File: config.mk
export PLATFORM = asap7
export DESIGN_NAME = mux_sel_arbiter_flat
export DESIGN_NICKNAME = d
export VERILOG_FILES = /design/src/rtl/mux_sel_arbiter_pkg.sv /design/src/rtl/mux_sel_arbiter_if.sv /design/src/rtl/mux_sel_arbiter_rr_pick.sv /design/src/rtl/mux_sel_arbiter.sv /design/src/flat_wrapper.sv
export SDC_FILE = /design/constraint.sdc
export NUM_CORES = 1
export LEC_CHECK = 0
export BUFFER_PORTS_ARGS = -buffer_cell BUFx2_ASAP7_75t_R
export CAP_MARGIN = 5
export CORE_AREA = 1.2 1.2 6.3 6.5
export CORNER = BC
export CTS_CLUSTER_SIZE = 30
export DETAILED_ROUTE_END_ITERATION = 10
export DIE_AREA = 0 0 7.5 7.7
export PLACE_DENSITY_LB_ADDON = 0.3
export SETUP_SLACK_MARGIN = 30.0
export SKIP_CTS_REPAIR_TIMING = 1
export SYNTH_ARGS = -nofsm -noshare
export SYNTH_HDL_FRONTEND = slang
export SYNTH_SLANG_ARGS = --single-unit
export TNS_END_PERCENT = 10
File: constraint.sdc
# times in ps, capacitances in fF
create_clock -name clk -period 165 [get_ports clk]
set_input_delay 8.25 -clock clk [delete_from_list [all_inputs] [get_ports clk]]
set_output_delay 8.25 -clock clk [all_outputs]
set_load 0.5 [all_outputs]
File: src/rtl/mux_sel_arbiter_pkg.sv
// Shared mux_arb_defs definitions for the 4:1 mux select arbiter.
// Holds the requester count, the select width, the FSM encoding and a one-hot helper.
package mux_sel_arbiter_pkg;

    localparam int unsigned NREQ  = 4;
    localparam int unsigned SEL_W = 2;

    typedef enum logic [1:0] {
        ST_IDLE    = 2'd0,
        ST_GRANT   = 2'd1,
        ST_RELEASE = 2'd2
    } state_t;

    function automatic logic [NREQ-1:0] idx2oh(input logic [SEL_W-1:0] idx);
        logic [NREQ-1:0] oh;
        oh      = '0;
        oh[idx] = 1'b1;
        return oh;
    endfunction

endpackage

File: src/rtl/mux_sel_arbiter_if.sv
// Request/grant/select bundle between the requesters, the arbiter and the 4:1 mux.
// master = arbiter side, slave = requester/mux side.
interface mux_sel_arbiter_if;
    import mux_sel_arbiter_pkg::*;

    logic [NREQ-1:0]  req;
    logic [NREQ-1:0]  gnt;
    logic [SEL_W-1:0] sel;
    logic             busy;

    modport master (input req, output gnt, output sel, output busy);
    modport slave  (output req, input gnt, input sel, input busy);

endinterface

File: src/rtl/mux_sel_arbiter_rr_pick.sv
// rr_pick: combinational rotate-and-priority-encode.
// Returns the first set request bit searching ptr, ptr+1, ... modulo NREQ.
module mux_sel_arbiter_rr_pick
    import mux_sel_arbiter_pkg::*;
(
    input  logic [NREQ-1:0]  req,
    input  logic [SEL_W-1:0] ptr,
    output logic             any,
    output logic [SEL_W-1:0] win_idx
);

    logic             found;
    logic [SEL_W-1:0] idx;

    // Index arithmetic wraps naturally in SEL_W bits
    always_comb begin
        any     = |req;
        win_idx = '0;
        found   = 1'b0;
        idx     = '0;
        for (int unsigned i = 0; i < NREQ; i++) begin
            idx = ptr + SEL_W'(i);
            if (!found && req[idx]) begin
                win_idx = idx;
                found   = 1'b1;
            end
        end
    end

endmodule

File: src/rtl/mux_sel_arbiter.sv
// Round-robin arbiter owning the 2-bit select of the shared 4:1 core-to-memory mux.
// Optional macro ARB_TIMEOUT_EN: forces release after HOLD_MAX granted cycles when others wait.
module mux_sel_arbiter
    import mux_sel_arbiter_pkg::*;
#(
    parameter int unsigned HOLD_MAX = 8
) (
    input  logic              clk,
    input  logic              rst,
    mux_sel_arbiter_if.master bus
);

    if (HOLD_MAX < 2 || HOLD_MAX > 255) begin : g_bad_hold_max
        $error("HOLD_MAX must be in 2..255");
    end

    state_t           state_q, state_d;
    logic [NREQ-1:0]  gnt_q, gnt_d;
    logic [SEL_W-1:0] sel_q, sel_d;
    logic [SEL_W-1:0] ptr_q, ptr_d;
    logic             busy_q, busy_d;
    logic             any_c;
    logic [SEL_W-1:0] win_idx_c;
    logic             timeout_c;

    mux_sel_arbiter_rr_pick u_rr_pick (
        .req     (bus.req),
        .ptr     (ptr_q),
        .any     (any_c),
        .win_idx (win_idx_c)
    );

`ifdef ARB_TIMEOUT_EN
    localparam int unsigned CNT_W = 8;
    localparam logic [CNT_W-1:0] CNT_LAST = CNT_W'(HOLD_MAX - 1);

    logic [CNT_W-1:0] cnt_q, cnt_d;

    // Owner has used its slot and someone else is waiting
    assign timeout_c = (cnt_q == CNT_LAST) && (|(bus.req & ~gnt_q));
`else
    assign timeout_c = 1'b0;
`endif

    always_ff @(posedge clk or posedge rst) begin
        if (rst) begin
            state_q <= ST_IDLE;
            gnt_q   <= '0;
            sel_q   <= '0;
            ptr_q   <= '0;
            busy_q  <= 1'b0;
`ifdef ARB_TIMEOUT_EN
            cnt_q   <= '0;
`endif
        end else begin
            state_q <= state_d;
            gnt_q   <= gnt_d;
            sel_q   <= sel_d;
            ptr_q   <= ptr_d;
            busy_q  <= busy_d;
`ifdef ARB_TIMEOUT_EN
            cnt_q   <= cnt_d;
`endif
        end
    end

    // sel_q doubles as the owner index while in GRANT
    always_comb begin
        state_d = state_q;
        gnt_d   = gnt_q;
        sel_d   = sel_q;
        ptr_d   = ptr_q;
        busy_d  = busy_q;
`ifdef ARB_TIMEOUT_EN
        cnt_d   = cnt_q;
`endif
        unique case (state_q)
            ST_IDLE: begin
                if (any_c) begin
                    gnt_d   = idx2oh(win_idx_c);
                    sel_d   = win_idx_c;
                    busy_d  = 1'b1;
                    state_d = ST_GRANT;
`ifdef ARB_TIMEOUT_EN
                    cnt_d   = '0;
`endif
                end
            end
            ST_GRANT: begin
                if (!bus.req[sel_q] || timeout_c) begin
                    gnt_d   = '0;
                    busy_d  = 1'b0;
                    ptr_d   = sel_q + SEL_W'(1);
                    state_d = ST_RELEASE;
                end
`ifdef ARB_TIMEOUT_EN
                else if (cnt_q != CNT_LAST) begin
                    cnt_d = cnt_q + CNT_W'(1);
                end
`endif
            end
            ST_RELEASE: begin
                state_d = ST_IDLE;
            end
            default: begin
                state_d = ST_IDLE;
                gnt_d   = '0;
                busy_d  = 1'b0;
            end
        endcase
    end

    assign bus.gnt  = gnt_q;
    assign bus.sel  = sel_q;
    assign bus.busy = busy_q;

endmodule

File: src/flat_wrapper.sv
// flat-port wrapper written by rule: the top's interface ports become plain ports
module mux_sel_arbiter_flat import mux_sel_arbiter_pkg::*;
#(
    parameter int unsigned HOLD_MAX = 8
)
  (clk, rst, bus_req, bus_gnt, bus_sel, bus_busy);
  mux_sel_arbiter_if bus_i ();
  input  logic clk;
  input  logic rst;
  input wire logic [$bits(bus_i.req)-1:0] bus_req;
  output wire logic [$bits(bus_i.gnt)-1:0] bus_gnt;
  output wire logic [$bits(bus_i.sel)-1:0] bus_sel;
  output wire logic [$bits(bus_i.busy)-1:0] bus_busy;
  assign bus_i.req = bus_req;
  assign bus_gnt = bus_i.gnt;
  assign bus_sel = bus_i.sel;
  assign bus_busy = bus_i.busy;
  mux_sel_arbiter #(.HOLD_MAX(HOLD_MAX)) u_core (.clk(clk), .rst(rst), .bus(bus_i));
endmodule
==> reports/metrics.cfg, run 1 <==
[outcome]
status=finished, final reports clean

[timing]
setup_viol_count_final=0
worst_pin_slew_ps=68.4
hold_ws_ps=2.64
tns_ps=0
max_freq_mhz=6590
relSlewSlack_pct=78.6
period_share_pct=92.0
skew_ps=1.67
hold_viol=0
fin_crit_ps=152
slew_violations=0
rsz0062_at_grt=true

[drt]
firstDrtPassIters=2
wl_um=182
routed-via-count=746
drc_errors=0
vias_per_cell=5.57
drt-initial-drc-count=6
drtAntennaViolNets=0
drt-wirelength-per-cell_um=1.36

[cells_and_area]
antenna_cells=0
final_util_pct=50.7
fill_cells=137
syn2layout_area_growth_pct=26.1
layout.nets=103
drive_above_1_share_pct=38.5

[synth]
synth_top_area_share_pct=40.3
yosysSeqAreaShare_pct=40.3
synth_most_common_cell=INVx1
yosys-top-cells-area=DFFASRHQNx1 40%, AO211x2 6.8%, INVx1 5.9%
syn-instance-count=69
ys.flop_type=DFFASRHQNx1
syn_avg_cell_area_um2=0.150
syn_area_um2=10.4
synth-seq-cells=11
synth_common_cells=14 x INVx1, 11 x DFFASRHQNx1, 6 x AO21x1, 5 x AND2x2
async_reset_ff_share_pct=100
synth_largest_area_cell=DFFASRHQNx1
ys_types=21
yosysWarnings=1

[setup_path]
cp_max_fo=6
crit_type=reg2reg
crit_slowest_cell=DFFASRHQNx1
worstPathArrival_ps=169
r2r_slack_ps=13
end_kind=flip-flop
rr_worst_depth=4
slowest_delay_ps=59
required_ps=182
r2r-end=u_core.bus.gnt[3]$_DFFE_PP0P_
regToRegStartpoint=u_core.ptr_q[1]$_DFFE_PP0P_
cp_cell_sequence=INVx1 -> AO221x2 -> AOI221x1 -> AO32x1
cp-start-kind=flip-flop

[clock_tree]
clk_pin_slew_ps=16
htreeDepth=1
cts_buffers=3
cts.sinks=11
clk_latency_ps=30
cts_root_buf=BUFx2
max-clock-path-buffers=2
cts_tree=built

[pwr]
combPwrFrac_pct=52.7
p_int_w=0.000354
leakage_nw=5.32
pwr_density_cell_mw_per_mm2=44900
p_clk_share_pct=11.4
p_sw_share_pct=39.5
p_sw_w=0.000232
irDropWorstVdd_v=0.0136
p_seq_share_pct=35.9

[floorplan]
fp.dieW_um=7.50
fp.dieH_um=7.70
initial_core_util_pct=40.2
rows=19
core_area_um2=25.8
ios=13
die_area_um2=57.8

[global_route]
grt_usage_pct=4.07
grt_pass1_wl_um=300
grt_max_degree=12
grt_pass1_vias=724
grt_overflow=0

[placed_design]
globalplace.congestion=0.455
io_buffers=12
dp_hpwl_um=148

[worst_hold_path]
hp-class=in2async

[job]
maxCapViolCount=0

-- how the worst max path moves through the flow --
stage / endpoint / slack (ps) / cells past startpoint / from
after CTS: u_core.bus.gnt[3]$_DFFE_PP0P_ / 14 / 4 / u_core.ptr_q[1]$_DFFE_PP0P_
after global placement: u_core.bus.gnt[1]$_DFFE_PP0P_ / 16 / 4 / u_core.ptr_q[1]$_DFFE_PP0P_
after global routing: u_core.bus.gnt[3]$_DFFE_PP0P_ / 9 / 4 / u_core.ptr_q[1]$_DFFE_PP0P_
after floorplan: u_core.bus.gnt[0]$_DFFE_PP0P_ / 24 / 4 / u_core.ptr_q[1]$_DFFE_PP0P_
after detailed placement: u_core.bus.gnt[1]$_DFFE_PP0P_ / 16 / 4 / u_core.ptr_q[1]$_DFFE_PP0P_
final: u_core.bus.gnt[3]$_DFFE_PP0P_ / 13 / 4 / u_core.ptr_q[1]$_DFFE_PP0P_
-- registers in the layout (all words and copies together), names as in the netlist --
signal and cells:
u_core.bus.busy 1, u_core.bus.sel 2, u_core.state_q 2, u_core.ptr_q 2, u_core.bus.gnt 4
-- cell type report --
class	instances	area [um^2]	area share (%)
repair buffers	15	1.12	8.60
flip-flops and latches	11	4.17	32.0
well taps	38	1.11	8.49
multi-input cells	41	5.23	40.1
inverters	14	0.642	4.92
tie cells	11	0.481	3.69
clock buffers	4	0.292	2.23
-- critical path: cells and delay by family, from the launching register on --
family	cells	cell delay [ps]
flip-flops	1	59
buffers and inverters	1	14
AO/OA/AOI/OAI	3	65
-- routing by layer --
layer	track usage (%)	up-vias	wire length, um	share of wire [%]
M1	-	292	-	-
M2	8.14	422	73	40
M3	8.33	21	92	51
M4	1.62	9	8	4.4
M5	1.71	2	7	3.8
M6	0	0	0	0
M7	0	-	0	0
-- metrics by stage --
step	cell area [um^2]	cells	worst slack [ps]	power, W
after floorplan	10.8	79	23.6	0.000461
after global placement	12.7	129	16.4	0.000519
after detailed placement	12.7	129	16.1	0.000522
after CTS	13.0	133	14.1	0.000587
after global routing	13.0	134	9.27	0.000610
final	13.0	134	13.2	0.000586
-- layout by cell type, fill, tap and decap left out, drive strengths merged, types with 3 or more instances in the layout --
master,count
TIEHI,11
DFFASRHQN,11
AND3,3
AND2,5
BUF,19
AO221,3
AO211,3
AO21,6
INV,14
AOI21,4
AO32,4
-- kinds of logic after synthesis --
family	share of synthesized area [%]
simple gates	10.1
other cells	0.423
compound gates	38.9
buf+inv	8.73
flops	40.3
xor+xnor	1.55
-- power groups by stage --
stage | Combinational (W) | Clock [W] | Sequential (W)
floorplan | 0.000253 | 0 | 0.000208
global placement | 0.000307 | 0 | 0.000212
detailed placement | 0.000309 | 0 | 0.000213
CTS | 0.000310 | 0.0000675 | 0.000210
global route | 0.000325 | 0.0000709 | 0.000214
finish | 0.000308 | 0.0000669 | 0.000210
Note: power is estimated with default switching activity, not from simulation.
==> run 2: changes to the inputs <==
--- a/config.mk
+++ b/config.mk
@@ -7,15 +7,18 @@
 export LEC_CHECK = 0
 export BUFFER_PORTS_ARGS = -buffer_cell BUFx2_ASAP7_75t_R
 export CAP_MARGIN = 5
-export CORE_AREA = 1.2 1.2 6.3 6.5
+export CORE_AREA = 1.2 1.2 6.2 6.4
 export CORNER = BC
+export CTS_BUF_LIST = BUFx8_ASAP7_75t_R BUFx16f_ASAP7_75t_R
 export CTS_CLUSTER_SIZE = 30
 export DETAILED_ROUTE_END_ITERATION = 10
-export DIE_AREA = 0 0 7.5 7.7
+export DIE_AREA = 0 0 7.4 7.6
 export PLACE_DENSITY_LB_ADDON = 0.3
 export SETUP_SLACK_MARGIN = 30.0
 export SKIP_CTS_REPAIR_TIMING = 1
 export SYNTH_ARGS = -nofsm -noshare
 export SYNTH_HDL_FRONTEND = slang
+export SYNTH_HIERARCHICAL = 1
+export SYNTH_MINIMUM_KEEP_SIZE = 0
 export SYNTH_SLANG_ARGS = --single-unit
 export TNS_END_PERCENT = 10
==> run 2 against run 1 <==
Against the previous run:
- the flow now finishes with violations (setup timing)
- critical path depth grew 4
- core utilization grew 5.0 points
- sequential power is essentially flat
- clock power grew 82%
- count of clock-buffer cells in the layout shrank 1
- combinational power grew 30%
- via count grew 2.1%
- first-iteration DRC count grew to 3.3 times the previous value
- critical path type unchanged
- global-route usage grew 0.41 points
- hold slack lost 0.85 ps
- routed wire length grew 4.4%
- sequential share of layout area shrank 0.56 points
==> reports/metrics.cfg, run 2 <==
[cells_and_area]
drive_above_1_share_pct=35.8  ; -2.7 points
finalInstanceArea_um2=13.3  ; +1.8%
layout.nets=113  ; +9.7%
final_common_cell=INVx1
syn2layout_area_growth_pct=34.0
largest_reg_flops=4  ; unchanged
final_util_pct=55.6  ; +5.0 points
antenna_cells=0  ; unchanged
layout_common_cells=16 x INVx1, 13 x BUFx2, 11 x DFFASRHQNx1, 11 x TIEHIx1, 8 x BUFx3

[placed_design]
dp_hpwl_um=157  ; +6.4%
io_buffers=12  ; unchanged
globalplace.congestion=0.451  ; -0.75%
placed_area_um2=12.5  ; -1.3%
place_ws_ps=-0.432  ; -16.6 ps

[synth]
yosysWarnings=34  ; +33
syn-instance-count=74  ; +7.2%
ys_types=22  ; +4.8%
syn_avg_cell_area_um2=0.134  ; -11%
yosys.area_share.adder_pct=0  ; unchanged
synth_compound_area_share_pct=32.1  ; -6.8 points
syn_area_um2=9.91  ; -4.2%
synth_largest_area_cell=DFFASRHQNx1
yosys-top-cells-area=DFFASRHQNx1 42%, AO32x1 7.1%, INVx1 7.1%
yosysSeqAreaShare_pct=42.1  ; +1.8 points
async_reset_ff_share_pct=100  ; unchanged
synthXorXnorAreaFrac_pct=1.62  ; +0.068 points
synth_top_area_share_pct=42.1  ; +1.8 points
ys.flop_type=DFFASRHQNx1
synth-seq-cells=11  ; unchanged
synth-simple-area-share_pct=11.3  ; +1.2 points
synth_most_common_cell=INVx1
synth_common_cells=16 x INVx1, 11 x DFFASRHQNx1, 6 x AO32x1
synth_comb_area_leader=compound AO/OA/AOI/OAI gates

[timing]
setup_viol_count_final=2  ; +2
finalWorstSetupSlack_ps=-1.50  ; -14.7 ps
slew_violations=0  ; unchanged
fin_crit_ps=167  ; +14.7 ps
tns_ps=-2.57  ; -2.57 ps
skew_ps=1.01  ; -0.657 ps
rsz0062_at_grt=true
worst_pin_slew_ps=67.7  ; -0.653 ps
max_freq_mhz=6010  ; -8.8%
relSlewSlack_pct=78.8  ; +0.20 points
hold_viol=0  ; unchanged
period_share_pct=101  ; +8.9 points

[floorplan]
fp.dieH_um=7.60  ; -1.3%
core_area_um2=23.9  ; -7.3%
fp.dieW_um=7.40  ; -1.3%
die_area_um2=56.2  ; -2.6%
rows=18  ; -1
ios=13  ; unchanged
initial_core_util_pct=41.5  ; +1.3 points

[drt]
drt-initial-drc-count=20  ; +14
drtAntennaViolNets=0  ; unchanged
wl_um=190  ; +4.4%
routed-via-count=762  ; +2.1%
firstDrtPassIters=2  ; unchanged
drt-wirelength-per-cell_um=1.34  ; -1.5%
vias_per_cell=5.37  ; -3.6%
drc_errors=0  ; unchanged

[global_route]
grt_pass1_wl_um=317  ; +5.7%
grt_max_degree=12  ; unchanged
grt_overflow=0  ; unchanged
grt_usage_pct=4.48  ; +0.41 points
grt_pass1_vias=735  ; +1.5%

[pwr]
irDropWorstVdd_v=0.0186  ; +37%
leakage_nw=5.96  ; +12%
pwr_density_cell_mw_per_mm2=54900  ; +22%

[setup_path]
required_ps=184  ; +2 ps
r2r_slack_ps=-2  ; -15 ps
worstPathArrival_ps=185  ; +17 ps
crit_type=reg2reg
crit_start=u_core/ptr_q[0]$_DFFE_PP0P_
cp_max_fo=3  ; -3
end_kind=flip-flop
rr_worst_depth=8  ; +4
cp-start-kind=flip-flop
r2r-end=u_core/bus.sel[1]$_DFFE_PP0P_
regToRegStartpoint=u_core/ptr_q[0]$_DFFE_PP0P_

[clock_tree]
clk_latency_ps=32  ; +3 ps
cts_tree=built
clk_pin_slew_ps=9  ; -7 ps
htreeDepth=1  ; unchanged
max-clock-path-buffers=2  ; unchanged
cts_buffers=3  ; unchanged
cts_root_buf=BUFx8
cts.sinks=11  ; unchanged

[outcome]
status=finished with violations
violations=setup timing

[job]
maxCapViolCount=0  ; unchanged

[worst_hold_path]
hp-class=in2async

==> run 2: cell count changes after synthesis, sizes merged, moves of 3 or more <==
cell | previous run | this run
NAND2 | 0 | 4
AND2 | 5 | 1
AO21 | 6 | 3
INV | 14 | 19
OA21 | 0 | 4
AO211 | 3 | 0
==> run 2: critical path, cell delays in order (launching register included) <==
cell and delay (ps):
DFFASRHQNx1 38, INVx1 12, INVx2 9, OR3x1 20, OA211x2 26, AOI21x1 12
INVx1 10, NAND2x1 9, OA21x2 17
==> run 2: power breakdown <==
group          switching (W)  internal [W]  total [W]  leakage, nW
Clock              0.0000382     0.0000834   0.000122        0.473
Sequential         0.0000371      0.000172   0.000209         1.25
Combinational       0.000189      0.000209   0.000399         4.23
Total               0.000265      0.000464   0.000729         5.96
==> run 2: how the worst max path moves through the flow <==
stage	end	slack [ps]	cells after the start
floorplan	u_core/bus.sel[1]$_DFFE_PP0P_	-2	8
CTS	u_core/bus.sel[1]$_DFFE_PP0P_	-2	8
detailed placement	u_core/bus.sel[1]$_DFFE_PP0P_	-0.4	8
global route	u_core/bus.sel[1]$_DFFE_PP0P_	-7	8
finish	u_core/bus.sel[1]$_DFFE_PP0P_	-2	8
global placement	u_core/bus.sel[1]$_DFFE_PP0P_	0.6	8
==> run 2: cells by family after synthesis <==
group,after synthesis
AOI/OAI and AO/OA,27
DFF,11
buffers and inverters,22
other,1
xor gates and xnor gates,1
and+or+nand+nor,12
==> run 2: final cells by class <==
| type | instances | area (um^2) |
|---|---|---|
| Tap cell | 36 | 1.05 |
| Clock buffer | 3 | 0.525 |
| Fill cell | 143 | 10.6 |
| Multi-Input combinational cell | 40 | 4.48 |
| Tie cell | 11 | 0.481 |
| Timing Repair Buffer | 21 | 1.65 |
| Sequential cell | 11 | 4.17 |
| Clock inverter | 1 | 0.0437 |
| Inverter | 19 | 0.889 |
==> run 2: stage by stage <==
step	hold slack, ps	std cells	total power (W)
after floorplan	7.83	84	0.000518
after global placement	23.4	136	0.000597
after detailed placement	23.8	136	0.000601
after CTS	-9.73	140	0.000723
after global routing	3.49	142	0.000760
final	1.79	142	0.000729
==> run 2: metal layers <==
layer / part of all wire (%) / routed length [um] / track usage, % / vias up
M7: 0 / 0 / 0 / -
M3: 48 / 92 / 8.93 / 40
M1: - / - / - / 308
M2: 38 / 73 / 9.57 / 406
M6: 0 / 0 / 0 / 0
M4: 11 / 20 / 2.49 / 8
M5: 1.6 / 3 / 0.899 / 0
==> run 3: changes to the inputs <==
--- a/config.mk
+++ b/config.mk
@@ -5,16 +5,17 @@
 export SDC_FILE = /design/constraint.sdc
 export NUM_CORES = 1
 export LEC_CHECK = 0
+export ABC_AREA = 1
 export BUFFER_PORTS_ARGS = -buffer_cell BUFx2_ASAP7_75t_R
 export CAP_MARGIN = 5
-export CORE_AREA = 1.2 1.2 6.2 6.4
+export CORE_AREA = 1.2 1.2 7.5 7.7
 export CORNER = BC
 export CTS_BUF_LIST = BUFx8_ASAP7_75t_R BUFx16f_ASAP7_75t_R
 export CTS_CLUSTER_SIZE = 30
 export DETAILED_ROUTE_END_ITERATION = 10
-export DIE_AREA = 0 0 7.4 7.6
+export DIE_AREA = 0 0 8.7 8.9
 export PLACE_DENSITY_LB_ADDON = 0.3
-export SETUP_SLACK_MARGIN = 30.0
+export SETUP_SLACK_MARGIN = 10.0
 export SKIP_CTS_REPAIR_TIMING = 1
 export SYNTH_ARGS = -nofsm -noshare
 export SYNTH_HDL_FRONTEND = slang
==> run 3 against run 2 <==
Against the previous run:
- the flow still finishes with violations (setup timing)
- fmax down 25%
- sequential share of layout area down 11 points
- hold slack better by 0.35 ps
- critical path depth up 3
- non-clock buffer count up 9
- count of clock-buffer cells in the layout unchanged
- register-to-register slack worse by 55 ps
- final cell count up 52%
- area after synthesis up 61%
- highest routed layer unchanged
==> reports/metrics.cfg, run 3 <==
[outcome]
status=finished with violations
violations=setup timing

[setup_path]
cp_max_fo=7  ; +4
end_kind=flip-flop
cp-start-kind=flip-flop
crit_type=reg2reg
worstPathArrival_ps=240  ; +55 ps
required_ps=184  ; about the same

[timing]
rsz0062_at_grt=true
relSlewSlack_pct=78.5  ; -0.34 points
setup_viol_count_final=6  ; +4
max_freq_mhz=4510  ; -25%
finalWorstSetupSlack_ps=-56.5  ; -55.0 ps
skew_ps=0.660  ; -0.350 ps
hold_viol=0  ; unchanged
hold_ws_ps=2.14  ; +0.345 ps
slew_violations=0  ; unchanged
worst_pin_slew_ps=68.8  ; +1.08 ps
tns_ps=-330  ; -327 ps
fin_crit_ps=222  ; +55.0 ps
period_share_pct=134  ; +33 points

[floorplan]
fp.dieH_um=8.90  ; +17%
core_area_um2=38.6  ; +61%
rows=23  ; +5
initial_core_util_pct=41.3  ; -0.19 points
die_area_um2=77.4  ; +38%
ios=13  ; unchanged
fp.dieW_um=8.70  ; +18%

[clock_tree]
cts_root_buf=BUFx8
clk_pin_slew_ps=9  ; about the same
clk_latency_ps=32  ; about the same
cts_buffers=3  ; unchanged
cts_tree=built
htreeDepth=1  ; unchanged
max-clock-path-buffers=2  ; unchanged
cts.sinks=11  ; unchanged

[pwr]
leakage_nw=11.2  ; +88%
irDropWorstVdd_v=0.0145  ; -22%
pwr_density_cell_mw_per_mm2=60400  ; +10%
finalPower_w=0.00123  ; +68%

[cells_and_area]
finalInstanceArea_um2=20.3  ; +53%
largest_reg_flops=4  ; unchanged
final_util_pct=52.7  ; -3.0 points
layout.nets=177  ; +57%
drive_above_1_share_pct=36.5  ; +0.62 points
regArea_um2=4.17  ; unchanged
fill_cells=230  ; +61%
syn2layout_area_growth_pct=27.4
layout_common_cells=17 x NAND2x1, 16 x INVx1, 15 x OAI21x1, 15 x NOR2x1, 15 x BUFx3
final_common_cell=NAND2x1
antenna_cells=0  ; unchanged
multi_input_area_um2=9.90  ; +120%

[drt]
routed-via-count=1096  ; +44%
drt-wirelength-per-cell_um=1.19  ; -11%
drt-initial-drc-count=15  ; -25%
wl_um=258  ; +36%
vias_per_cell=5.07  ; -5.4%
firstDrtPassIters=2  ; unchanged
drc_errors=0  ; unchanged
drtAntennaViolNets=0  ; unchanged

[placed_design]
dp_hpwl_um=231  ; +47%
placed_area_um2=19.7  ; +57%
io_buffers=12  ; unchanged
globalplace.congestion=0.477  ; +5.7%

[global_route]
grt_overflow=0  ; unchanged
grt_usage_pct=4.65  ; +0.17 points
grt_pass1_wl_um=463  ; +46%
grt_pass1_vias=1062  ; +44%
grt_max_degree=12  ; unchanged

[synth]
synth_top_area_share_pct=26.2  ; -16 points
synth-seq-cells=11  ; unchanged
synth_largest_area_cell=DFFASRHQNx1
async_reset_ff_share_pct=100  ; unchanged
ys.flop_type=DFFASRHQNx1
yosysSeqAreaShare_pct=26.2  ; -16 points
yosysWarnings=34  ; unchanged
syn_avg_cell_area_um2=0.123  ; -8.5%
synth_common_cells=19 x INVx1, 17 x NAND2x1, 16 x NOR2x1, 15 x OAI21x1, 11 x DFFASRHQNx1
syn_area_um2=15.9  ; +61%
synth_most_common_cell=INVx1
ys_types=25  ; +14%
yosys-top-cells-area=DFFASRHQNx1 26%, OAI21x1 11%, NAND2x1 9.3%
syn-instance-count=130  ; +76%

[job]
maxCapViolCount=0  ; unchanged

[worst_hold_path]
hp-class=in2async

## run 3: cell count changes in the layout (fill, tap and decap cells not counted), sizes merged, moves of 3 or more
cell,delta
OAI21,+12
OA21,-4
BUF,+9
NOR2,+17
AND2,+4
AO32,-6
INV,+5
AOI21,+5
NAND3,+5
AO221,-3
NAND2,+20
## run 3: per-layer routing
metal	vias up	wire length [um]	track usage [%]
M2	583	97	9.27
M6	0	0	0
M3	34	138	10.1
M7	-	0	0
M5	0	11	1.57
M4	12	11	1.47
M1	467	-	-
## run 3: cell families (layout without fill, tap and decap cells)
| kind of cell | Yosys count | count (layout) | share of synthesized area, % |
|---|---|---|---|
| buffers and inverters | 28 | 58 | 11.8 |
| AOI/OAI and AO/OA | 27 | 27 | 19.3 |
| xor gates and xnor gates | 3 | 3 | 3.11 |
| DFF | 11 | 11 | 26.2 |
| and+or+nand+nor | 60 | 60 | 39.3 |
| other | 1 | 11 | 0.274 |
## run 3: worst max-delay path, cell delays in order, from the launching register on
cell and delay (ps):
DFFASRHQNx1 45, INVx2 18, BUFx6f 17, XOR2x1 22, OAI21x1 16, AOI21x1 16
NOR2x1 11, AOI21x1 16, INVx2 9, BUFx3 14, NOR2x1 7, AO21x1 13
## run 3: cell type report
| type | instances | area share (%) |
|---|---|---|
| well taps | 46 | 6.60 |
| clock buffers | 3 | 2.58 |
| multi-input cells | 90 | 48.7 |
| inverters | 24 | 6.39 |
| clock inverters | 1 | 0.215 |
| tie cells | 11 | 2.37 |
| flip-flops and latches | 11 | 20.5 |
| repair buffers | 30 | 12.6 |
## run 3: metrics by stage
step,instances,worst slack [ps]
global placement,211,-53.2
floorplan,140,-50.7
finish,216,-56.5
detailed placement,211,-55.8
CTS,215,-57.8
global route,216,-67.0
## run 3: path summary, 6_finish.rpt
kind                                             start                       endpoint  slack (ps)  cells past startpoint
hold / removal                                     rst  u_core/bus.sel[1]$_DFFE_PP0P_           2                      3
min in group clk                            bus_req[2]  u_core/state_q[1]$_DFFE_PP0P_          31                      7
max in group asynchronous                          rst  u_core/bus.gnt[3]$_DFFE_PP0P_         151                      3
setup / recovery           u_core/ptr_q[0]$_DFFE_PP0P_  u_core/bus.sel[0]$_DFFE_PP0P_         -57                     11
hold reg to reg            u_core/bus.busy$_DFFE_PP0P_    u_core/bus.busy$_DFFE_PP0P_          39                      1
setup reg to reg           u_core/ptr_q[0]$_DFFE_PP0P_  u_core/bus.sel[0]$_DFFE_PP0P_         -57                     11
## run 3: power breakdown
part | total (W) | internal [W] | switching (W) | leakage (nW)
logic | 0.000914 | 0.000381 | 0.000533 | 9.52
registers | 0.000189 | 0.000158 | 0.0000314 | 1.23
clock network | 0.000123 | 0.0000835 | 0.0000392 | 0.473
total | 0.00123 | 0.000622 | 0.000604 | 11.2
